### config.mk
export PLATFORM = asap7
export DESIGN_NAME = demux_1xn_rr
export DESIGN_NICKNAME = d
export VERILOG_FILES = /design/src/rtl/demux_1xn_rr.sv
export SDC_FILE = /design/constraint.sdc
export NUM_CORES = 1
export LEC_CHECK = 0
export ABC_CLOCK_PERIOD_IN_PS = 310
export BUFFER_PORTS_ARGS = -buffer_cell BUFx2_ASAP7_75t_R
export CAP_MARGIN = 10
export CORE_UTILIZATION = 45
export CORNER = TC
export CTS_CLUSTER_SIZE = 20
export DETAILED_ROUTE_END_ITERATION = 10
export PLACE_DENSITY = 0.71
export SYNTH_ARGS = -nofsm -noshare
export SYNTH_HDL_FRONTEND = slang
export SYNTH_SLANG_ARGS = --single-unit
### constraint.sdc
# times in ps, capacitances in fF
create_clock -name clk -period 310 [get_ports clk]
set_clock_uncertainty 5 [all_clocks]
set_input_delay 31 -clock clk [delete_from_list [all_inputs] [get_ports clk]]
set_output_delay 31 -clock clk [all_outputs]
set_load 2 [all_outputs]
### src/rtl/demux_1xn_rr.sv
// demux_1xn_rr: 1-to-N_OUT demux, round-robin or explicit lane select, registered valid/ready lanes.
// Ports: clk, reset_L (async, active-low); in_valid/in_data/in_ready is the source handshake;
// mode (0 = round-robin, 1 = sel); out_valid/out_data/out_ready hold one word per lane, with
// lane i at out_data[i*DATA_W +: DATA_W]; rr_ptr is the striping pointer; sel_err flags an illegal sel.
module demux_1xn_rr #(
    parameter int DATA_W = 8,
    parameter int N_OUT  = 4,
    parameter int SEL_W  = 2
) (
    input  logic                    clk,
    input  logic                    reset_L,
    input  logic                    in_valid,
    input  logic [DATA_W-1:0]       in_data,
    output logic                    in_ready,
    input  logic                    mode,
    input  logic [SEL_W-1:0]        sel,
    output logic [N_OUT-1:0]        out_valid,
    output logic [N_OUT*DATA_W-1:0] out_data,
    input  logic [N_OUT-1:0]        out_ready,
    output logic [SEL_W-1:0]        rr_ptr,
    output logic                    sel_err
);
    logic [SEL_W-1:0] target;
    logic [N_OUT-1:0] hit, lane_free, load;
    logic             accept;
    // An out-of-range target decodes to an empty hit vector, so it blocks in_ready on its own.
    always_comb begin
        hit       = '0;
        target    = mode ? sel : rr_ptr;
        lane_free = ~out_valid | out_ready;
        for (int i = 0; i < N_OUT; i++) hit[i] = target == SEL_W'(i);
        in_ready  = |(hit & lane_free);
        accept    = in_valid & in_ready;
        load      = accept ? hit : '0;
    end
    always_ff @(posedge clk or negedge reset_L) begin
        if (!reset_L) begin
            out_valid <= '0;
            out_data  <= '0;
            rr_ptr    <= '0;
            sel_err   <= 1'b0;
        end else begin
            sel_err <= in_valid & mode & ~|hit;
            if (accept & ~mode) rr_ptr <= rr_ptr == SEL_W'(N_OUT - 1) ? '0 : rr_ptr + 1'b1;
            for (int i = 0; i < N_OUT; i++) begin
                if (load[i]) begin
                    out_data[i*DATA_W +: DATA_W] <= in_data;
                    out_valid[i]                 <= 1'b1;
                end else if (out_ready[i]) begin
                    out_valid[i] <= 1'b0;
                end
            end
        end
    end
endmodule

==> impl_metrics.py <==
metrics = {
    "critical_path": {
        "reg2reg_depth": 7,
        "crit_type": "reg -> reg",
        "worst_r2r_endpoint": "out_data[1]",
        "end_kind": "flop",
        "cp.arrival_ps": 332,
        "worstReg2RegStart": "rr_ptr[1]",
        "start_kind": "flop",
        "critPathMaxFanout": 16,
        "r2r_setup_slack_ps": 9,
        "cp.required_ps": 341,
    },
    "min_path": {
        "min_path_type": "in -> reg",
        "hp-start": "out_ready[2]",
        "worstHoldPathCells": 4,
        "hold_end": "out_valid[2]",
    },
    "routing": {
        "antenna_left": 0,
        "wirelength_um": 503,
        "wl_per_cell_um": 1.41,
        "drc": 0,
        "first_iter_violations": 23,
        "vias_per_cell": 5.39,
        "vias": 1919,
        "first_pass_iters": 4,
    },
    "power_and_ir_drop": {
        "vdd_drop_max_mv": 3.89,
        "power_w": 0.000733,
        "p_per_area_mw_per_mm2": 20200,
        "leakage_nw": 23.9,
    },
    "timing": {
        "slew_headroom_pct": 45.5,
        "hold_viol_final": 0,
        "max_freq_ghz": 3.32,
        "finalCritPeriodShare_pct": 97.1,
        "rsz0062_at_grt": "false",
        "setup_viol": 0,
        "slew_violations": 0,
        "tightest_slew_ps": 174,
        "tns_ps": 0,
        "period_minus_slack_ps": 301,
    },
    "placed_design": {
        "hpwlAfterDp_um": 369,
        "portBuffers": 56,
        "place.gp.congestion": 0.512,
    },
    "floorplanning": {
        "row_count": 28,
        "core_um2": 58.8,
        "die-area_um2": 96.4,
        "die_h_um": 9.82,
        "ioPinCount": 58,
        "start_util_pct": 46.8,
        "die_x_um": 9.82,
    },
    "status": {
        "outcome": "completed",
    },
    "synth": {
        "syn-cell-area_um2": 27.5,
        "ys_seq_area_share_pct": 52.4,
        "synthTopCellsByArea": "DFFASRHQNx1 52%, OA21x2 12%, NAND2x1 11%",
        "synth_top_area_cell": "DFFASRHQNx1",
        "syn_avg_cell_area_um2": 0.150,
        "syn_inst": 183,
        "yosysTopAreaCellShare_pct": 52.4,
        "yosys.cell_types.count": 25,
        "ys_ff_latch": 38,
        "ys_warn_count": 1,
    },
    "cts": {
        "clkTransAtPathRegs_ps": 36,
        "insertion_delay_ps": 53,
        "cts-root-buf": "BUFx2",
        "cts_tree": "done",
        "cts.sinks": 38,
        "cts_resized": 0,
        "cts_buffers": 5,
        "cts-htree-levels": 2,
        "clockBufferDepth": 2,
    },
    "grt": {
        "grtUsageTotal_pct": 6.56,
        "grt_pass1_wl_um": 812,
        "grt_max_degree": 39,
        "overflow": 0,
        "grt_pass1_vias": 1789,
    },
    "flow_run": {
        "maxCapViolCount": 0,
    },
    "final_layout": {
        "nNetsFinal": 317,
        "antennaDiodeCount": 0,
        "drive_gt1_share_pct": 44.7,
        "area_growth_pct": 32.0,
    },
}
## placed cells by master (no fill, tap or decap), drive strengths merged
cell type	instances
OR3	4
OA21	32
BUF	86
AO31	4
AOI22	1
XNOR2	2
AO32	2
AND4	1
AO21	2
AO22	2
OAI21	2
AND2	1
NAND3	1
OR2	2
DFFASRHQN	38
INV	44
NAND2	36
TIEHI	38
TIELO	1
AND3	1
## area by class of cell
class	instances	area, um2
Tap cell	56	1.63
Clock inverter	1	0.0729
Multi-Input combinational cell	93	9.90
Timing Repair Buffer	79	5.85
Inverter	43	1.95
Clock buffer	7	0.773
Fill cell	350	22.5
Tie cell	39	1.71
Sequential cell	38	14.4
## where the power goes
| part | switching, W | total (W) | internal [W] | leakage (nW) |
|---|---|---|---|---|
| sequential | 0.0000503 | 0.000293 | 0.000242 | 7.10 |
| combinational | 0.000161 | 0.000347 | 0.000186 | 15.7 |
| clock | 0.0000485 | 0.0000932 | 0.0000447 | 1.03 |
| total | 0.000260 | 0.000733 | 0.000473 | 23.9 |
## worst max-delay path, stage by stage (launching register included)
cell and delay, ps:
DFFASRHQNx1 78, INVx3 12, OR3x1 33, AO22x2 37
BUFx3 23, AO31x2 44, NAND2x1 22, OA21x2 24
## cell usage after synthesis (all sizes together)
cell	n
AND2	1
AND3	1
AND4	1
AO21	2
AO22	2
AO31	4
AO32	2
AOI22	1
BUF	7
DFFASRHQN	38
INV	43
NAND2	36
NAND3	1
OA21	32
OAI21	2
OR2	2
OR3	4
TIEHI	1
TIELO	1
XNOR2	2
## metal layers
| metal | vias up | GRT usage (%) | wire, um |
|---|---|---|---|
| M7 | - | 0 | 0 |
| M6 | 0 | 0 | 0 |
| M5 | 0 | 3.51 | 32 |
| M4 | 37 | 3.04 | 50 |
| M3 | 103 | 12.3 | 236 |
| M2 | 1027 | 13.6 | 185 |
| M1 | 752 | - | - |
## worst max path at each step
stage | start | endpoint | slack, ps | depth (start not counted)
finish | rr_ptr[1] | out_data[1] | 9 | 7
global route | rr_ptr[1] | out_data[0] | 0.4 | 6
CTS | rr_ptr[1] | in_ready | 8 | 5
detailed placement | rr_ptr[1] | out_data[13] | 27 | 5
global placement | rr_ptr[1] | out_data[13] | 31 | 5
floorplan | rr_ptr[0] | out_data[13] | 32 | 8
## through the flow
step / instances / area [um2] / setup WS, ps / utilization, % / hold slack [ps]
5_1_grt: 356 / 36.3 / 0.353 / 61.7 / 5.00
3_5_place_dp: 325 / 33.7 / 26.9 / 57.3 / 41.2
3_3_place_gp: 325 / 33.7 / 30.9 / 57.3 / 40.9
2_1_floorplan: 220 / 29.1 / 32.0 / - / 4.84
4_1_cts: 353 / 36.0 / 7.75 / 61.3 / 5.60
6_report: 356 / 36.3 / 9.09 / 61.7 / 7.45
## timing repair
item | CTS | global route
pin swaps | 1 | 2
endpoints found under the setup margin | 1 | 3
hold buffers | 17 | 0
endpoints found under the hold margin | 49 | 0
setup buffers | 3 | 3
gates cloned | 0 | 0
## registers in the layout, summed over array words and instances, names as in the netlist
signal,count
out_data,32
out_valid,4
rr_ptr,2
## kinds of logic after synthesis
family                 Yosys count  synth area share, %
flip-flops                      38                 52.4
XOR/XNOR                         2                 1.17
AND/OR/NAND/NOR                 46                 15.6
other                            2                0.318
AO/OA/AOI/OAI                   45                 19.2
buffers and inverters           50                 11.3
No activity file was read; power rests on OpenSTA's default activity.
